**src/rtl/pad_pkg.sv**
```systemverilog
// Shared types and constants for the NES/SNES pad reader.
// Defining SNES_MODE_EN selects the 16-bit SNES frame instead of the 8-bit NES frame.
package pad_pkg;

  typedef enum logic [2:0] {
    ST_IDLE,
    ST_LATCH,
    ST_SAMPLE,
    ST_CLKLO,
    ST_DONE
  } pad_state_t;

  // Bit positions in the shifted word; bit 0 is the first bit out of the pad.
  localparam int BTN_A      = 0;
  localparam int BTN_B      = 1;
  localparam int BTN_SELECT = 2;
  localparam int BTN_START  = 3;
  localparam int BTN_UP     = 4;
  localparam int BTN_DOWN   = 5;
  localparam int BTN_LEFT   = 6;
  localparam int BTN_RIGHT  = 7;

  localparam int TICK_US = 6;

`ifdef SNES_MODE_EN
  localparam int NBITS = 16;
`else
  localparam int NBITS = 8;
`endif

  // Opposing directions together mean a broken pad or a floating data line.
  function automatic logic frame_ok(input logic [15:0] w);
    return !((w[BTN_UP] & w[BTN_DOWN]) | (w[BTN_LEFT] & w[BTN_RIGHT]));
  endfunction

endpackage

```
**src/rtl/tick_gen.sv**
```systemverilog
// Free-running divider: one-cycle tick every DIV clocks, first tick DIV cycles after reset.
module tick_gen #(
  parameter int DIV = 6
) (
  input  logic CLK,
  input  logic RST_N,
  output logic tick
);

  localparam int W = (DIV > 1) ? $clog2(DIV) : 1;

  logic [W-1:0] cnt;

  assign tick = (cnt == W'(DIV - 1));

  always_ff @(posedge CLK or negedge RST_N) begin
    if (!RST_N) begin
      cnt <= '0;
    end else if (tick) begin
      cnt <= '0;
    end else begin
      cnt <= cnt + 1'b1;
    end
  end

endmodule

```
**src/rtl/nes_pad_reader.sv**
```systemverilog
// Polls an NES pad (SNES when SNES_MODE_EN is defined) once per poll period and publishes
// the deserialised word plus validated direction flags, all updated together in the DONE cycle.
module nes_pad_reader
  import pad_pkg::*;
#(
  parameter int CLK_HZ  = 100_000_000,
  parameter int POLL_HZ = 60
) (
  input  logic        CLK,
  input  logic        RST_N,
  input  logic        PadData,
  output logic        PadLatch,
  output logic        PadClk,
  output logic        NU,
  output logic        ND,
  output logic        NL,
  output logic        NR,
  output logic        NReadable,
  output logic [15:0] Buttons
);

  localparam int TICK_DIV   = CLK_HZ / 1_000_000 * TICK_US;
  localparam int POLL_TICKS = 1_000_000 / (TICK_US * POLL_HZ);
  localparam int PW         = (POLL_TICKS > 1) ? $clog2(POLL_TICKS) : 1;
  localparam logic [3:0] LAST_IDX = 4'(NBITS - 1);

  logic          tick;
  logic          start;
  logic [PW-1:0] poll_cnt;
  logic [1:0]    data_sync;
  logic          pad_bit;
  pad_state_t    state;
  pad_state_t    state_nxt;
  logic [3:0]    idx;
  logic          lat_cnt;
  logic [15:0]   shift;

  tick_gen #(
    .DIV(TICK_DIV)
  ) u_tick (
    .CLK  (CLK),
    .RST_N(RST_N),
    .tick (tick)
  );

  always_ff @(posedge CLK or negedge RST_N) begin
    if (!RST_N) begin
      data_sync <= '0;
    end else begin
      data_sync <= {data_sync[0], PadData};
    end
  end

  // Buttons pull the line low when pressed.
  assign pad_bit = ~data_sync[1];

  always_ff @(posedge CLK or negedge RST_N) begin
    if (!RST_N) begin
      poll_cnt <= '0;
    end else if (tick) begin
      poll_cnt <= (poll_cnt == PW'(POLL_TICKS - 1)) ? '0 : poll_cnt + 1'b1;
    end
  end

  assign start = tick && (poll_cnt == PW'(POLL_TICKS - 1));

  always_ff @(posedge CLK or negedge RST_N) begin
    if (!RST_N) begin
      state <= ST_IDLE;
    end else begin
      state <= state_nxt;
    end
  end

  always_comb begin
    state_nxt = state;
    case (state)
      ST_IDLE:   if (start) state_nxt = ST_LATCH;
      ST_LATCH:  if (tick && lat_cnt) state_nxt = ST_SAMPLE;
      ST_SAMPLE: if (tick) state_nxt = ST_CLKLO;
      ST_CLKLO:  if (tick) state_nxt = (idx == LAST_IDX) ? ST_DONE : ST_SAMPLE;
      ST_DONE:   state_nxt = ST_IDLE;
      default:   state_nxt = ST_IDLE;
    endcase
  end

  // Pad strobes are decoded from the next state so they leave a flop with no decode glitches.
  always_ff @(posedge CLK or negedge RST_N) begin
    if (!RST_N) begin
      PadLatch <= 1'b0;
      PadClk   <= 1'b1;
    end else begin
      PadLatch <= (state_nxt == ST_LATCH);
      PadClk   <= (state_nxt != ST_CLKLO);
    end
  end

  always_ff @(posedge CLK or negedge RST_N) begin
    if (!RST_N) begin
      idx     <= '0;
      lat_cnt <= 1'b0;
      shift   <= '0;
    end else begin
      case (state)
        ST_IDLE: begin
          if (start) begin
            idx     <= '0;
            lat_cnt <= 1'b0;
            shift   <= '0;
          end
        end
        ST_LATCH:  if (tick) lat_cnt <= 1'b1;
        ST_SAMPLE: if (tick) shift[idx] <= pad_bit;
        ST_CLKLO:  if (tick && (idx != LAST_IDX)) idx <= idx + 4'd1;
        default: ;
      endcase
    end
  end

  always_ff @(posedge CLK or negedge RST_N) begin
    if (!RST_N) begin
      NU        <= 1'b0;
      ND        <= 1'b0;
      NL        <= 1'b0;
      NR        <= 1'b0;
      NReadable <= 1'b0;
      Buttons   <= '0;
    end else if (state == ST_DONE) begin
      NU        <= frame_ok(shift) & shift[BTN_UP];
      ND        <= frame_ok(shift) & shift[BTN_DOWN];
      NL        <= frame_ok(shift) & shift[BTN_LEFT];
      NR        <= frame_ok(shift) & shift[BTN_RIGHT];
      NReadable <= frame_ok(shift);
      Buttons   <= shift;
    end
  end

endmodule

```
**config.mk**
```make
export PLATFORM = asap7
export DESIGN_NAME = nes_pad_reader
export DESIGN_NICKNAME = d
export VERILOG_FILES = /design/src/rtl/pad_pkg.sv /design/src/rtl/tick_gen.sv /design/src/rtl/nes_pad_reader.sv
export SDC_FILE = /design/constraint.sdc
export NUM_CORES = 1
export LEC_CHECK = 0
export BUFFER_PORTS_ARGS = -buffer_cell BUFx3_ASAP7_75t_R
export CORE_ASPECT_RATIO = 0.8
export CORE_MARGIN = 0.5
export CORE_UTILIZATION = 35
export CORNER = TC
export CTS_CLUSTER_SIZE = 20
export DETAILED_ROUTE_END_ITERATION = 7
export GPL_TIMING_DRIVEN = 0
export MAX_ROUTING_LAYER = M5
export SLEW_MARGIN = 20
export SYNTH_ARGS = -nofsm -noshare
export SYNTH_HDL_FRONTEND = slang
export SYNTH_SLANG_ARGS = --single-unit
```
**constraint.sdc**
```tcl
# times in ps, capacitances in fF
create_clock -name CLK -period 460 [get_ports CLK]
set_input_delay 46 -clock CLK [delete_from_list [all_inputs] [get_ports CLK]]
set_output_delay 46 -clock CLK [all_outputs]
set_load 5 [all_outputs]
```
## Word level (Yosys, flattened, before mapping)

Cells that the tools add are included.

- Magnitude comparators: 2
- Bitwise gates (word level): 8
- Muxes and demuxes: 20
- Equal/unequal tests: 14
- Reduce and logical (&&, ||, !) cells: 12
- Add/subtract/negate cells: 3

Operator list:

| cell | count |
|---|---|
| 2-to-1 mux 16 bit | 2 |
| one-hot mux 16 bit (2 select lines) | 1 |
| bitwise mux 16 bit | 1 |
| 2-to-1 mux 3 bit | 5 |
| adder 12 x 1 -> 12 bit (second input constant) | 1 |
| == test 12 bit (second input constant) | 1 |
| 2-to-1 mux 12 bit | 1 |
| one-hot mux 3 bit (4 select lines) | 1 |
| adder 10 x 1 -> 10 bit (second input constant) | 1 |
| == test 10 bit (second input constant) | 1 |
| 2-to-1 mux 10 bit | 1 |
| AND reduction 3 bit | 3 |
| 2-to-1 mux 4 bit | 2 |
| inequality test 2 bit (second input constant) | 4 |
| one-hot mux 4 bit (2 select lines) | 1 |
| bitwise AND 1 bit | 6 |
| == test 3 x 1 -> 1 bit (second input constant) | 2 |
| == test 3 x 2 -> 1 bit (second input constant) | 2 |
| nonzero test 2 bit | 3 |
| less-than comparator 4 x 5 -> 1 bit (second input constant) | 1 |
| adder 4 x 1 -> 4 bit (second input constant) | 1 |
| demux 1 bit (select 4 bit) | 1 |
| == test 4 x 3 -> 1 bit (second input constant) | 1 |
| greater-or-equal comparator 4 x 1 -> 1 bit (second input constant) | 1 |
| other kinds (10) | 15 |

- Input port bits: 3
- Output and inout bits: 23
- Word-level logic and storage cells: 74
- Register bits: 71

## Longest topological paths before layout

Gate-level depths: netlist (run 1).

- Depth after elaboration: 7
- Depth in mapped cells: 8
- Gate-level depth less buffers: 5

## Hierarchy

Synthesis (run 1) repeated with hierarchy kept, for this count alone.

- Cells, all modules: 373
- Area total of the unflattened synthesis: 54.631 µm²

Modules (own cells, without submodules):

| module | cells an instance | instances | area each (µm²) |
|---|---|---|---|
| nes_pad_reader | 330 | 1 | 47.735 |
| tick_gen | 43 | 1 | 6.896 |

## Worst setup path after synthesis (run 1)

No wires, ideal clock.

- Path type: register to register
- Start point: register u_tick.cnt[0]
- End point: register shift[10]
- Setup slack: 135.1 ps
- Path buffers: 1
- Cell stages (with the launch flop): 7
- Data arrival time: 296.4 ps
- Required time: 431.5 ps
- Clock period less this slack: 324.9 ps
- Setup time: 28.5 ps
- Cells stage by stage: DFFASRHQNx1 > OR4x1 > OR5x1 > OR3x2 > BUFx3 > OA22x2 > OAI21x1

- Longest elaborated chain between the ends: 4
- Elaborated cells on any way between the ends: 5
- Classes of those cells: eq/ne: 3; reduce/logical: 2

Ends and longest elaborated chain:

| what | RTL line | source |
|---|---|---|
| from (decl) | tick_gen.sv:12 | `logic [W-1:0] cnt;` |
| from (signal assigned) | tick_gen.sv:22 | `cnt <= cnt + 1'b1;` |
| == test 10 bit (*) | tick_gen.sv:14 | `assign tick = (cnt == W'(DIV - 1));` |
| logical AND 1 bit | nes_pad_reader.sv:65 | `assign start = tick && (poll_cnt == PW'(POLL_TICKS - 1));` |
| inequality test 2 bit (no line) | n/a |  |
| AND reduction 3 bit (no line) (*) | n/a |  |
| to (signal, indexed assignment) | nes_pad_reader.sv:113 | `ST_SAMPLE: if (tick) shift[idx] <= pad_bit;` |
| to (decl) | nes_pad_reader.sv:36 | `logic [15:0] shift;` |

Mark *: on every way between the ends. The rest lies on a longest branch, timed or not.
A chain may end at the register's enable or synchronous reset.

## Final worst setup path (run 1)

- Start point: register u_tick.cnt[0]
- End point: register poll_cnt[10]

- Longest elaborated chain between the ends: 1

Ends and longest elaborated chain:

| what | RTL line | source |
|---|---|---|
| == test 10 bit | tick_gen.sv:14 |  |
| to (signal assigned) | nes_pad_reader.sv:61 | `poll_cnt <= (poll_cnt == PW'(POLL_TICKS - 1)) ? '0 : poll_cnt + 1'b1;` |
| to (decl) | nes_pad_reader.sv:29 | `logic [PW-1:0] poll_cnt;` |

No other way between the ends.

==> PnR_summary.wiki, run 1 <==
{| class="wikitable"
! Metric !! Value
|-
| Result of the run || complete, but fails checks
|-
| Violations in the final reports || hold timing
|-
| Count of yosys warnings during synthesis || 1
|-
| Post-place instance area || 60.8 um^2
|-
| Setup violators final || 0
|-
| IO Pins || 26
|-
| Slowest library cell on the worst path || DFFASRHQNx1_ASAP7_75t_R
|-
| Total GRT Usage || 8.40%
|-
| Sequential share of the synthesized area || 50.6%
|-
| Detail-routed net length per standard cell || 1.61 um
|-
| Post-Synthesis Mean Instance Area || 0.152 um^2
|-
| Max cap viols || 0
|-
| Number of input and output port buffers inserted || 25
|-
| Vias per cell || 6.18
|-
| Horiz. Die Dim || 14.8 um
|-
| Global routing usage on M4 || 2.36%
|-
| Area growth from synthesis to final layout || 18.7%
|-
| XOR/XNOR Fraction of Synth Area || 3.31%
|-
| Unrepaired setup endpoints after global routing || no
|-
| Largest voltage drop on the vdd net || 1.64 mV
|-
| Final slew viol count || 0
|-
| Fin Hold WS || -0.737 ps
|-
| Type of element launching the critical path || register
|-
| Clock tree sinks || 71
|-
| Synthesized-area fraction occupied by and/or/nand/nor cells || 20.9%
|-
| Maximum net fanout on the critical path || 6
|-
| Critical Path Max Stage Delay || 79 ps
|-
| Routed length on M2 || 409 um
|-
| Layer carrying the most global-route usage || M2
|-
| Peak Freq || 2860 MHz
|-
| Clock tree skew after final layout || 3.75 ps
|-
| Final Cell Area || 63.2 um^2
|-
| Routability congestion estimate || 0.539
|-
| WL M3 || 398 um
|-
| Area inside the core boundary || 148 um^2
|-
| CP cell instances || OR4x1, OR5x1, OR3x1, OR3x1, XOR2x2
|-
| Global-route wire length before repair || 1.47 mm
|-
| Max transition margin || 9.88%
|-
| CTS clk-pin slew, worst paths || 22 ps
|-
| TritonCTS Buffers || 9
|-
| Post-Route Utilization || 42.7%
|-
| Commonest cells after routing, fill and taps aside || 71 x DFFASRHQNx1_ASAP7_75t_R, 71 x TIEHIx1_ASAP7_75t_R, 44 x INVx1_ASAP7_75t_R, 43 x NAND2x1_ASAP7_75t_R, 28 x BUFx3_ASAP7_75t_R
|-
| Post-synthesis cell area || 53.2 um^2
|-
| Filler-free cell count of the finished design || 544
|-
| Number of antenna diodes || 0
|-
| Fillers || 761
|-
| Worst setup startpoint || u_tick.cnt[0]$_DFF_PN0_
|-
| Leak Pwr || 51.1 nW
|-
| Arr. time, crit path || 396 ps
|-
| Power after layout || 264 uW
|-
| Number of global-route vias before repair || 3156
|-
| Class of the tightest hold or removal check || in2async
|-
| Pre-antenna DRT Iters || 2
|-
| Starting utilization of the core area || 35.9%
|-
| Maximum count of clock buffers along a single path || 2
|-
| Part of the cycle the worst path needs || 76.1%
|-
| Count of state elements after synthesis || 71
|-
| Number of placement rows || 40
|-
| Adder and majority cell fraction of the synthesized area || 0%
|-
| Library cell used as clock root buffer || BUFx4_ASAP7_75t_R
|-
| Nature of the critical path endpoint || register
|-
| Initial detailed-routing violation count || 69
|-
| Final routed wirelength across all metal layers || 877 um
|-
| Worst Setup Path Type || reg2reg
|-
| Fraction of layout instances using a drive strength above 1 || 27.6%
|-
| M2 usage || 16.1%
|-
| Die area || 178 um^2
|-
| Overflow left after global routing || 0
|-
| PwrDens || 4170 mW/mm^2
|-
| Proportion of register bits with asynchronous set or reset after synthesis || 100%
|-
| Detailed placement HPWL || 623 um
|-
| Slew @ Worst Pin || 288 ps
|-
| Die span in y || 12.0 um
|-
| Post-synthesis compound-gate area fraction || 18.8%
|-
| Largest family of logic cells by synthesized area || simple AND/OR/NAND/NOR gates
|-
| Footprint of the multi-input gates || 22.9 um^2
|-
| Area taken by flip-flops and latches || 26.9 um^2
|-
| Worst path setup slack after routing || 110 ps
|-
| Tmin final || 350 ps
|-
| Routed via count || 3363
|-
| Setup TNS Final || 0 ps
|-
| Detail Route M4 WL || 49 um
|-
| Residual DRC || 0
|-
| Worst-case setup slack after placement || 108 ps
|-
| Final antenna-violating net count || 0
|-
| Number of nets in the finished design || 462
|-
| Source-to-sink clock delay at the later pin of the worst-skew pair || 63 ps
|-
| Level count of the clock H-tree || 3
|-
| Post-Synthesis Cells || 351
|-
| Final Hold Vio Count || 1
|-
| Clock tree from TritonCTS || done
|-
| Pin count of the biggest net entering global routing || 72
|-
| Cell total after placement || 526
|-
| Leading register cell type out of synthesis || DFFASRHQNx1_ASAP7_75t_R
|-
| Reg-to-Reg Start || u_tick.cnt[0]$_DFF_PN0_
|-
| Critical path data required time || 506 ps
|-
| Most used cell, CP || OR3x1_ASAP7_75t_R
|-
| Post-CTS setup repair buffer count || 0
|-
| Distinct cells, synth || 30
|-
| M3 routing resource usage after global routing || 11.5%
|}
-- report_power, final --
| part | switching (mW) | internal, mW |
|---|---|---|
| clock | 0.0616 | 0.0910 |
| sequential | 0.0000730 | 0.102 |
| combinational | 0.00782 | 0.000591 |
| total | 0.0695 | 0.194 |
-- cell type report --
cell class / instances / area share (%)
sequential: 71 / 42.6
multi-input combinational: 218 / 36.3
tie: 71 / 4.91
timing repair buffer: 27 / 3.69
tap: 80 / 3.69
clock buffer: 16 / 3.53
inverter: 44 / 3.05
buffer: 17 / 2.26
-- synthesized netlist by cell type (3+ instances only) --
| library cell | count | area (um^2) |
|---|---|---|
| AND3x1_ASAP7_75t_R | 13 | 1.14 |
| DFFASRHQNx1_ASAP7_75t_R | 71 | 26.9 |
| BUFx2_ASAP7_75t_R | 12 | 0.875 |
| XOR2x2_ASAP7_75t_R | 9 | 1.44 |
| OA21x2_ASAP7_75t_R | 21 | 2.14 |
| OR3x1_ASAP7_75t_R | 13 | 1.14 |
| OR4x1_ASAP7_75t_R | 11 | 1.12 |
| NAND2x1_ASAP7_75t_R | 43 | 3.76 |
| OR2x2_ASAP7_75t_R | 5 | 0.437 |
| INVx1_ASAP7_75t_R | 44 | 1.92 |
| OAI21x1_ASAP7_75t_R | 27 | 3.15 |
| OA22x2_ASAP7_75t_R | 15 | 2.19 |
| NOR2x1_ASAP7_75t_R | 11 | 0.962 |
| AND4x1_ASAP7_75t_R | 3 | 0.306 |
| AO21x1_ASAP7_75t_R | 19 | 1.66 |
| AND2x2_ASAP7_75t_R | 11 | 0.962 |
| BUFx3_ASAP7_75t_R | 3 | 0.262 |
-- repair_timing --
action	4_1_cts	5_1_grt
resized for setup	0	0
hold buffers	2	0
endpoints found under the hold margin	1	0
-- flip-flops by register name (all words and copies together), names as in the netlist --
register,cells
ND,1
state,3
NR,1
NReadable,1
Buttons,16
data_sync,2
PadLatch,1
PadClk,1
NL,1
poll_cnt,12
lat_cnt,1
u_tick.cnt,10
shift,16
idx,4
NU,1
-- kinds of logic after synthesis --
family	after synthesis
buf+inv	61
xor+xnor	11
other cells	1
simple gates	118
compound gates	89
flops	71
-- per-layer routing --
layer / part of all wire [%] / vias up
M1: - / 1321
M2: 47 / 1926
M3: 45 / 96
M4: 5.6 / 20
M5: 2.2 / 0
M6: 0 / 0
M7: 0 / -
-- worst paths after layout --
path / slack, ps / end / cells past startpoint
min in group CLK: 15 / data_sync[0]$_DFF_PN0_ / 3
max in group asynchronous: 310 / PadClk$_DFF_PN1_ / 1
max: 110 / poll_cnt[10]$_DFFE_PN0P_ / 5
min reg2reg: 47 / data_sync[1]$_DFF_PN0_ / 1
min: -0.7 / Buttons[11]$_DFFE_PN0P_ / 1
max reg2reg: 110 / poll_cnt[10]$_DFFE_PN0P_ / 5
-- critical path, delay by kind of cell, from the launching register on --
family / cells / cell delay, ps
flip-flops: 1 / 79
XOR/XNOR: 1 / 36
AND/OR/NAND/NOR: 4 / 217
Power figures use the tool's default switching activity.
==> run 2: changes to the inputs <==
clock period = 320 ps   (was 460 ps; I/O delays follow)
==> run 2 against run 1 <==
Against the previous run: the run now ends clean; first-iteration DRC count up 25%; sequential cell count unchanged; clock-buffer cell count decreased by 3; non-clock buffer count up 7; sequential share of layout area fell by 0.21 points; power grew 31%; utilization is 0.21 points higher; die area stayed put; cell area is 0.48% higher; maximum frequency grew 13%.
==> PnR_summary.wiki, run 2 (synthesis gave the netlist of run 1 again) <==
{| class="wikitable"
! Metric !! Value
|-
| Post-place instance area || 60.9 um^2 (was 60.8 um^2)
|-
| Slew @ Worst Pin || 227 ps (was 288 ps)
|-
| Worst setup startpoint || u_tick.cnt[4]$_DFF_PN0_ (was u_tick.cnt[0]$_DFF_PN0_)
|-
| IO Pins || 26 (unchanged)
|-
| Largest voltage drop on the vdd net || 1.95 mV (was 1.64 mV)
|-
| Part of the total power dissipated in the clock network || 53.8% (was 57.9%)
|-
| Vias per cell || 6.18 (about the same)
|-
| Level count of the clock H-tree || 3 (unchanged)
|-
| Clock tree skew after final layout || 4.43 ps (was 3.75 ps)
|-
| Commonest cells after routing, fill and taps aside || 71 x DFFASRHQNx1_ASAP7_75t_R, 71 x TIEHIx1_ASAP7_75t_R, 44 x INVx1_ASAP7_75t_R, 43 x NAND2x1_ASAP7_75t_R, 33 x BUFx3_ASAP7_75t_R (was 71 x DFFASRHQNx1_ASAP7_75t_R, 71 x TIEHIx1_ASAP7_75t_R, 44 x INVx1_ASAP7_75t_R, 43 x NAND2x1_ASAP7_75t_R, 28 x BUFx3_ASAP7_75t_R)
|-
| Source-to-sink clock delay at the later pin of the worst-skew pair || 64 ps (was 63 ps)
|-
| Number of nets in the finished design || 469 (was 462)
|-
| Max transition margin || 29.2% (was 9.88%)
|-
| Class of the tightest hold or removal check || in2async (unchanged)
|-
| PwrDens || 5450 mW/mm^2 (was 4170 mW/mm^2)
|-
| Switching Fraction || 29.1% (was 26.4%)
|-
| Die area || 178 um^2 (unchanged)
|-
| Fraction of layout instances using a drive strength above 1 || 29.1% (was 27.6%)
|-
| Starting utilization of the core area || 35.9% (unchanged)
|-
| Horiz. Die Dim || 14.8 um (unchanged)
|-
| Global routing usage on M4 || 2.41% (was 2.36%)
|-
| Number of input and output port buffers inserted || 25 (unchanged)
|-
| Area taken by flip-flops and latches || 26.9 um^2 (unchanged)
|-
| M2 usage || 16.7% (was 16.1%)
|-
| Reg-to-Reg Start || u_tick.cnt[4]$_DFF_PN0_ (was u_tick.cnt[0]$_DFF_PN0_)
|-
| Total GRT Usage || 8.52% (was 8.40%)
|-
| Final antenna-violating net count || 0 (unchanged)
|-
| Tmin final || 309 ps (was 350 ps)
|-
| Filler-free cell count of the finished design || 550 (was 544)
|-
| Part of the cycle the worst path needs || 96.6% (was 76.1%)
|-
| Max cap viols || 0 (unchanged)
|-
| Number of placement rows || 40 (unchanged)
|-
| Area inside the core boundary || 148 um^2 (unchanged)
|-
| Clock tree sinks || 71 (unchanged)
|-
| Routability congestion estimate || 0.542 (was 0.539)
|-
| Leak Pwr || 52.2 nW (was 51.1 nW)
|-
| Fillers || 726 (was 761)
|-
| Type of element launching the critical path || register (unchanged)
|-
| Result of the run || complete, no violations (was complete, but fails checks)
|-
| Die span in y || 12.0 um (unchanged)
|-
| Global-route wire length before repair || 1.46 mm (was 1.47 mm)
|-
| WL M3 || 390 um (was 398 um)
|-
| Unrepaired setup endpoints after global routing || no (unchanged)
|-
| Number of antenna diodes || 0 (unchanged)
|-
| Footprint of the multi-input gates || 23.0 um^2 (was 22.9 um^2)
|-
| Power after layout || 346 uW (was 264 uW)
|-
| Pre-antenna DRT Iters || 2 (unchanged)
|-
| Critical path data required time || 366 ps (was 506 ps)
|-
| Detailed placement HPWL || 609 um (was 623 um)
|-
| Routed via count || 3401 (was 3363)
|-
| Internal cell power || 245 uW (was 194 uW)
|-
| Maximum count of clock buffers along a single path || 2 (unchanged)
|-
| M3 routing resource usage after global routing || 10.9% (was 11.5%)
|-
| Clock tree from TritonCTS || done (unchanged)
|-
| Arr. time, crit path || 355 ps (was 396 ps)
|-
| TritonCTS Buffers || 9 (unchanged)
|-
| Setup violators final || 0 (unchanged)
|-
| Library cell used as clock root buffer || BUFx4_ASAP7_75t_R (unchanged)
|-
| Detail Route M4 WL || 51 um (was 49 um)
|-
| Final Cell Area || 63.5 um^2 (was 63.2 um^2)
|-
| Pin count of the biggest net entering global routing || 72 (unchanged)
|-
| Worst Setup Path Type || reg2reg (unchanged)
|-
| Initial detailed-routing violation count || 86 (was 69)
|-
| Maximum net fanout on the critical path || 5 (was 6)
|-
| Cell total after placement || 526 (unchanged)
|-
| Final routed wirelength across all metal layers || 874 um (was 877 um)
|-
| Final Hold Vio Count || 0 (was 1)
|-
| Residual DRC || 0 (unchanged)
|-
| Layer carrying the most global-route usage || M2 (unchanged)
|-
| Routed length on M2 || 408 um (was 409 um)
|-
| Number of global-route vias before repair || 3054 (was 3156)
|-
| Detail-routed net length per standard cell || 1.59 um (was 1.61 um)
|-
| Largest registers ranked by flip-flop count || Buttons: 16 flops, shift: 16 flops, poll_cnt: 12 flops (unchanged)
|-
| Switching power of the nets || 101 uW (was 69.5 uW)
|-
| CTS clk-pin slew, worst paths || 22 ps (about the same)
|-
| Gate power share || 3.6% (was 3.2%)
|-
| Area growth from synthesis to final layout || 19.3% (was 18.7%)
|-
| Peak Freq || 3230 MHz (was 2860 MHz)
|-
| Nature of the critical path endpoint || register (unchanged)
|-
| Overflow left after global routing || 0 (unchanged)
|-
| Final slew viol count || 0 (unchanged)
|-
| Proportion of power drawn by flip-flops and latches || 42.6% (was 38.9%)
|}
## run 2: cell count changes in the layout (fill, tap and decap cells not counted), sizes merged
| cell | previous run | this run |
|---|---|---|
| BUF | 60 | 64 |
| INV | 44 | 46 |
## run 2: worst paths after layout
kind | depth (start not counted) | slack (ps) | end
min | 1 | 5 | Buttons[13]$_DFFE_PN0P_
min reg2reg | 1 | 47 | data_sync[1]$_DFF_PN0_
max reg2reg | 5 | 11 | poll_cnt[10]$_DFFE_PN0P_
max | 5 | 11 | poll_cnt[10]$_DFFE_PN0P_
min in group CLK | 4 | 17 | data_sync[0]$_DFF_PN0_
max in group asynchronous | 1 | 216 | PadClk$_DFF_PN1_
## run 2: area by class of cell
type / count / share of cell area (%)
Buffer: 17 / 2.34
Clock buffer: 13 / 2.59
Clock inverter: 2 / 0.230
Inverter: 44 / 3.03
Multi-Input combinational cell: 218 / 36.2
Sequential cell: 71 / 42.4
Tap cell: 80 / 3.67
Tie cell: 71 / 4.89
Timing Repair Buffer: 34 / 4.62
## run 2: routing by layer
layer	part of all wire, %	vias up
M7	0	-
M6	0	0
M5	2.7	0
M4	5.8	23
M3	45	106
M2	47	1938
M1	-	1334
## run 2: repair_timing
action	CTS	global route
setup buffers	6	0
endpoints found under the hold margin	1	0
hold buffers	3	0
pin swaps	3	1
endpoints found under the setup margin	29	10
resized for setup	1	2
## run 2: metrics by stage
step                      utilization (%)  hold WS [ps]  setup TNS [ps]  setup slack (ps)
after floorplan                         -          5.33           -32.9             -4.66
after global placement               41.1          36.1            -363             -27.6
after detailed placement             41.1          36.1            -424             -30.2
after CTS                            42.8          5.96               0              6.39
after global routing                 42.9          8.32               0              2.23
final                                42.9          4.88               0              10.7
## run 2: power by group through the flow
stage | Sequential [mW] | Clock, mW | Combinational [mW]
2_1_floorplan | 0.152 | 0 | 0.00601
3_3_place_gp | 0.152 | 0 | 0.0116
3_5_place_dp | 0.152 | 0 | 0.0116
4_1_cts | 0.147 | 0.191 | 0.0123
5_1_grt | 0.147 | 0.199 | 0.0137
6_report | 0.147 | 0.186 | 0.0123
## run 2: worst max-delay path: stages (launching register included)
cell,delay [ps]
DFFASRHQNx1_ASAP7_75t_R,66
OR4x1_ASAP7_75t_R,44
OR5x1_ASAP7_75t_R,60
OR3x2_ASAP7_75t_R,49
OR3x1_ASAP7_75t_R,37
XOR2x2_ASAP7_75t_R,35
==> run 3: changes to the inputs <==
CORE_UTILIZATION = 42   (was 35)
==> run 3 against run 2 <==
Against the previous run: non-clock buffer count rose by 1; highest routed layer unchanged; hold slack got worse by 1.4 ps; critical endpoint unchanged; critical path depth did not move; sequential share of layout area rose by 0.18 points.
==> PnR_summary.wiki, run 3 (synthesis gave the netlist of run 1 again) <==
{| class="wikitable"
! Metric !! Value
|-
| Slew @ Worst Pin || 225 ps (was 227 ps)
|-
| Number of input and output port buffers inserted || 25 (unchanged)
|-
| Endpoint of the worst-slack reg-to-reg timing path || poll_cnt[10]$_DFFE_PN0P_ (unchanged)
|-
| Peak Freq || 3220 MHz (was 3230 MHz)
|-
| Power after layout || 337 uW (was 346 uW)
|-
| Source-to-sink clock delay at the later pin of the worst-skew pair || 63 ps (was 64 ps)
|-
| Setup violators final || 0 (unchanged)
|-
| Critical Path Max Stage Delay || 63 ps (was 66 ps)
|-
| Pin count of the biggest net entering global routing || 72 (unchanged)
|-
| Residual DRC || 0 (unchanged)
|-
| Reg-to-Reg Start || u_tick.cnt[0]$_DFF_PN0_ (was u_tick.cnt[4]$_DFF_PN0_)
|-
| Pre-antenna DRT Iters || 4 (was 2)
|-
| Detailed placement HPWL || 612 um (was 609 um)
|-
| Worst Setup Path Type || reg2reg (unchanged)
|-
| TritonCTS Buffers || 9 (unchanged)
|-
| IO Pins || 26 (unchanged)
|-
| Setup TNS Final || 0 ps (unchanged)
|-
| Number of global-route vias before repair || 3118 (was 3054)
|-
| Unrepaired setup endpoints after global routing || no (unchanged)
|-
| Clock tree skew after final layout || 3.98 ps (was 4.43 ps)
|-
| Number of placement rows || 37 (was 40)
|-
| Leak Pwr || 52.0 nW (was 52.2 nW)
|-
| Fraction of layout instances using a drive strength above 1 || 28.8% (was 29.1%)
|-
| Tmin final || 311 ps (was 309 ps)
|-
| Type of element launching the critical path || register (unchanged)
|-
| Worst reg2reg path depth || 5 (unchanged)
|-
| Arr. time, crit path || 356 ps (was 355 ps)
|-
| Kind of cell adding the most delay to the critical path || simple AND/OR/NAND/NOR gates (unchanged)
|-
| Worst path setup slack after routing || 9.46 ps (was 10.7 ps)
|-
| Clock tree sinks || 71 (unchanged)
|-
| Die area || 150 um^2 (was 178 um^2)
|-
| Library cell used as clock root buffer || BUFx4_ASAP7_75t_R (unchanged)
|-
| Horiz. Die Dim || 13.6 um (was 14.8 um)
|-
| Area growth from synthesis to final layout || 18.8% (was 19.3%)
|-
| Number of nets in the finished design || 470 (was 469)
|-
| Routed via count || 3406 (was 3401)
|-
| Initial detailed-routing violation count || 87 (was 86)
|-
| Total GRT Usage || 10.3% (was 8.52%)
|-
| Largest voltage drop on the vdd net || 2.39 mV (was 1.95 mV)
|-
| Maximum count of clock buffers along a single path || 2 (unchanged)
|-
| Final routed wirelength across all metal layers || 877 um (was 874 um)
|-
| Overflow left after global routing || 0 (unchanged)
|-
| Worst-case setup slack after placement || -30.1 ps (was -30.2 ps)
|-
| Level count of the clock H-tree || 3 (unchanged)
|-
| Maximum net fanout on the critical path || 5 (unchanged)
|-
| Number of antenna diodes || 0 (unchanged)
|-
| Die span in y || 11.1 um (was 12.0 um)
|-
| Largest registers ranked by flip-flop count || Buttons: 16 flops, shift: 16 flops, poll_cnt: 12 flops (unchanged)
|-
| Detail-routed net length per standard cell || 1.61 um (was 1.59 um)
|-
| Max cap viols || 0 (unchanged)
|-
| Nature of the critical path endpoint || register (unchanged)
|-
| Area inside the core boundary || 125 um^2 (was 148 um^2)
|-
| CP cell instances || OR4x1, OR5x1, OR3x1, OR3x1, XOR2x2 (was OR4x1, OR5x1, OR3x2, OR3x1, XOR2x2)
|-
| Critical path data required time || 366 ps (about the same)
|-
| Critical path buffer and inverter count || 0 (unchanged)
|-
| Part of the cycle the worst path needs || 97.0% (was 96.6%)
|-
| Result of the run || complete, no violations (unchanged)
|-
| Final Hold Vio Count || 0 (unchanged)
|-
| Max transition margin || 29.7% (was 29.2%)
|-
| Class of the tightest hold or removal check || in2async (unchanged)
|-
| Global-route wire length before repair || 1.49 mm (was 1.46 mm)
|-
| Commonest cells after routing, fill and taps aside || 71 x DFFASRHQNx1_ASAP7_75t_R, 71 x TIEHIx1_ASAP7_75t_R, 44 x INVx1_ASAP7_75t_R, 43 x NAND2x1_ASAP7_75t_R, 34 x BUFx3_ASAP7_75t_R (was 71 x DFFASRHQNx1_ASAP7_75t_R, 71 x TIEHIx1_ASAP7_75t_R, 44 x INVx1_ASAP7_75t_R, 43 x NAND2x1_ASAP7_75t_R, 33 x BUFx3_ASAP7_75t_R)
|-
| Routability congestion estimate || 0.580 (was 0.542)
|-
| Vias per cell || 6.24 (was 6.18)
|-
| Starting utilization of the core area || 42.5% (was 35.9%)
|-
| Fillers || 673 (was 726)
|-
| Slowest library cell on the worst path || DFFASRHQNx1_ASAP7_75t_R (unchanged)
|-
| PwrDens || 5330 mW/mm^2 (was 5450 mW/mm^2)
|-
| Final antenna-violating net count || 0 (unchanged)
|-
| Register-to-Register Setup Slack || 9 ps (was 11 ps)
|-
| Most used cell, CP || OR3x1_ASAP7_75t_R
|-
| Final slew viol count || 0 (unchanged)
|-
| CTS clk-pin slew, worst paths || 23 ps (was 22 ps)
|-
| Clock tree from TritonCTS || done (unchanged)
|}
## run 3: cell types whose count changed in the layout (fill, tap and decap cells not counted)
cell | before | now
BUFx8_ASAP7_75t_R | 3 | 1
OR3x1_ASAP7_75t_R | 11 | 13
BUFx3_ASAP7_75t_R | 33 | 34
OR3x2_ASAP7_75t_R | 3 | 1
INVx4_ASAP7_75t_R | 0 | 1
NOR2x2_ASAP7_75t_R | 1 | 0
BUFx2_ASAP7_75t_R | 15 | 16
INVx5_ASAP7_75t_R | 0 | 1
NOR2x1_ASAP7_75t_R | 10 | 11
## run 3: stage by stage
stage	hold slack (ps)	cells	utilization [%]	instance area [um^2]
final	3.49	546	50.5	63.2
after global routing	8.73	546	50.5	63.2
after CTS	8.87	544	50.4	63.1
after detailed placement	36.1	520	48.5	60.7
after global placement	36.1	520	48.5	60.7
after floorplan	5.33	421	-	56.4
## run 3: layout make-up
type / instances / area [um^2] / share of cell area (%)
Timing Repair Buffer: 35 / 3.02 / 4.77
Inverter: 44 / 1.92 / 3.04
Tap cell: 74 / 2.16 / 3.41
Tie cell: 71 / 3.11 / 4.91
Clock inverter: 4 / 0.335 / 0.530
Clock buffer: 12 / 1.37 / 2.17
Sequential cell: 71 / 26.9 / 42.6
Multi-Input combinational cell: 218 / 22.9 / 36.2
Buffer: 17 / 1.49 / 2.35
## run 3: power by group
part | internal [mW] | total, mW | leakage [nW] | switching, mW
Combinational | 0.00100 | 0.0124 | 39.6 | 0.0113
Sequential | 0.147 | 0.147 | 10.3 | 0.000102
Clock | 0.0828 | 0.177 | 2.07 | 0.0944
## run 3: what timing repair did
action / in CTS / in global routing
hold buffers: 3 / 0
setup buffers: 5 / 2
cloned: 0 / 0
gates resized for setup: 0 / 0
endpoints found under the setup margin: 29 / 13
pin swaps: 2 / 1
endpoints found under the hold margin: 1 / 0
## run 3: routing by layer
metal | vias up | GRT usage [%] | wire length (um)
M7 | - | - | 0
M6 | 0 | - | 0
M5 | 0 | 2.16 | 21
M4 | 26 | 2.45 | 58
M3 | 128 | 13.6 | 391
M2 | 1915 | 21.1 | 406
M1 | 1337 | - | -
## run 3: worst max-delay path by stage
stage,cells after the start,slack (ps),to,start
finish,5,9,poll_cnt[10]$_DFFE_PN0P_,u_tick.cnt[0]$_DFF_PN0_
global route,8,0.7,shift[11]$_DFFE_PN0P_,u_tick.cnt[0]$_DFF_PN0_
CTS,5,1,poll_cnt[10]$_DFFE_PN0P_,u_tick.cnt[2]$_DFF_PN0_
detailed placement,6,-30,shift[11]$_DFFE_PN0P_,u_tick.cnt[0]$_DFF_PN0_
global placement,6,-30,shift[13]$_DFFE_PN0P_,u_tick.cnt[0]$_DFF_PN0_
floorplan,5,-5,poll_cnt[10]$_DFFE_PN0P_,u_tick.cnt[0]$_DFF_PN0_
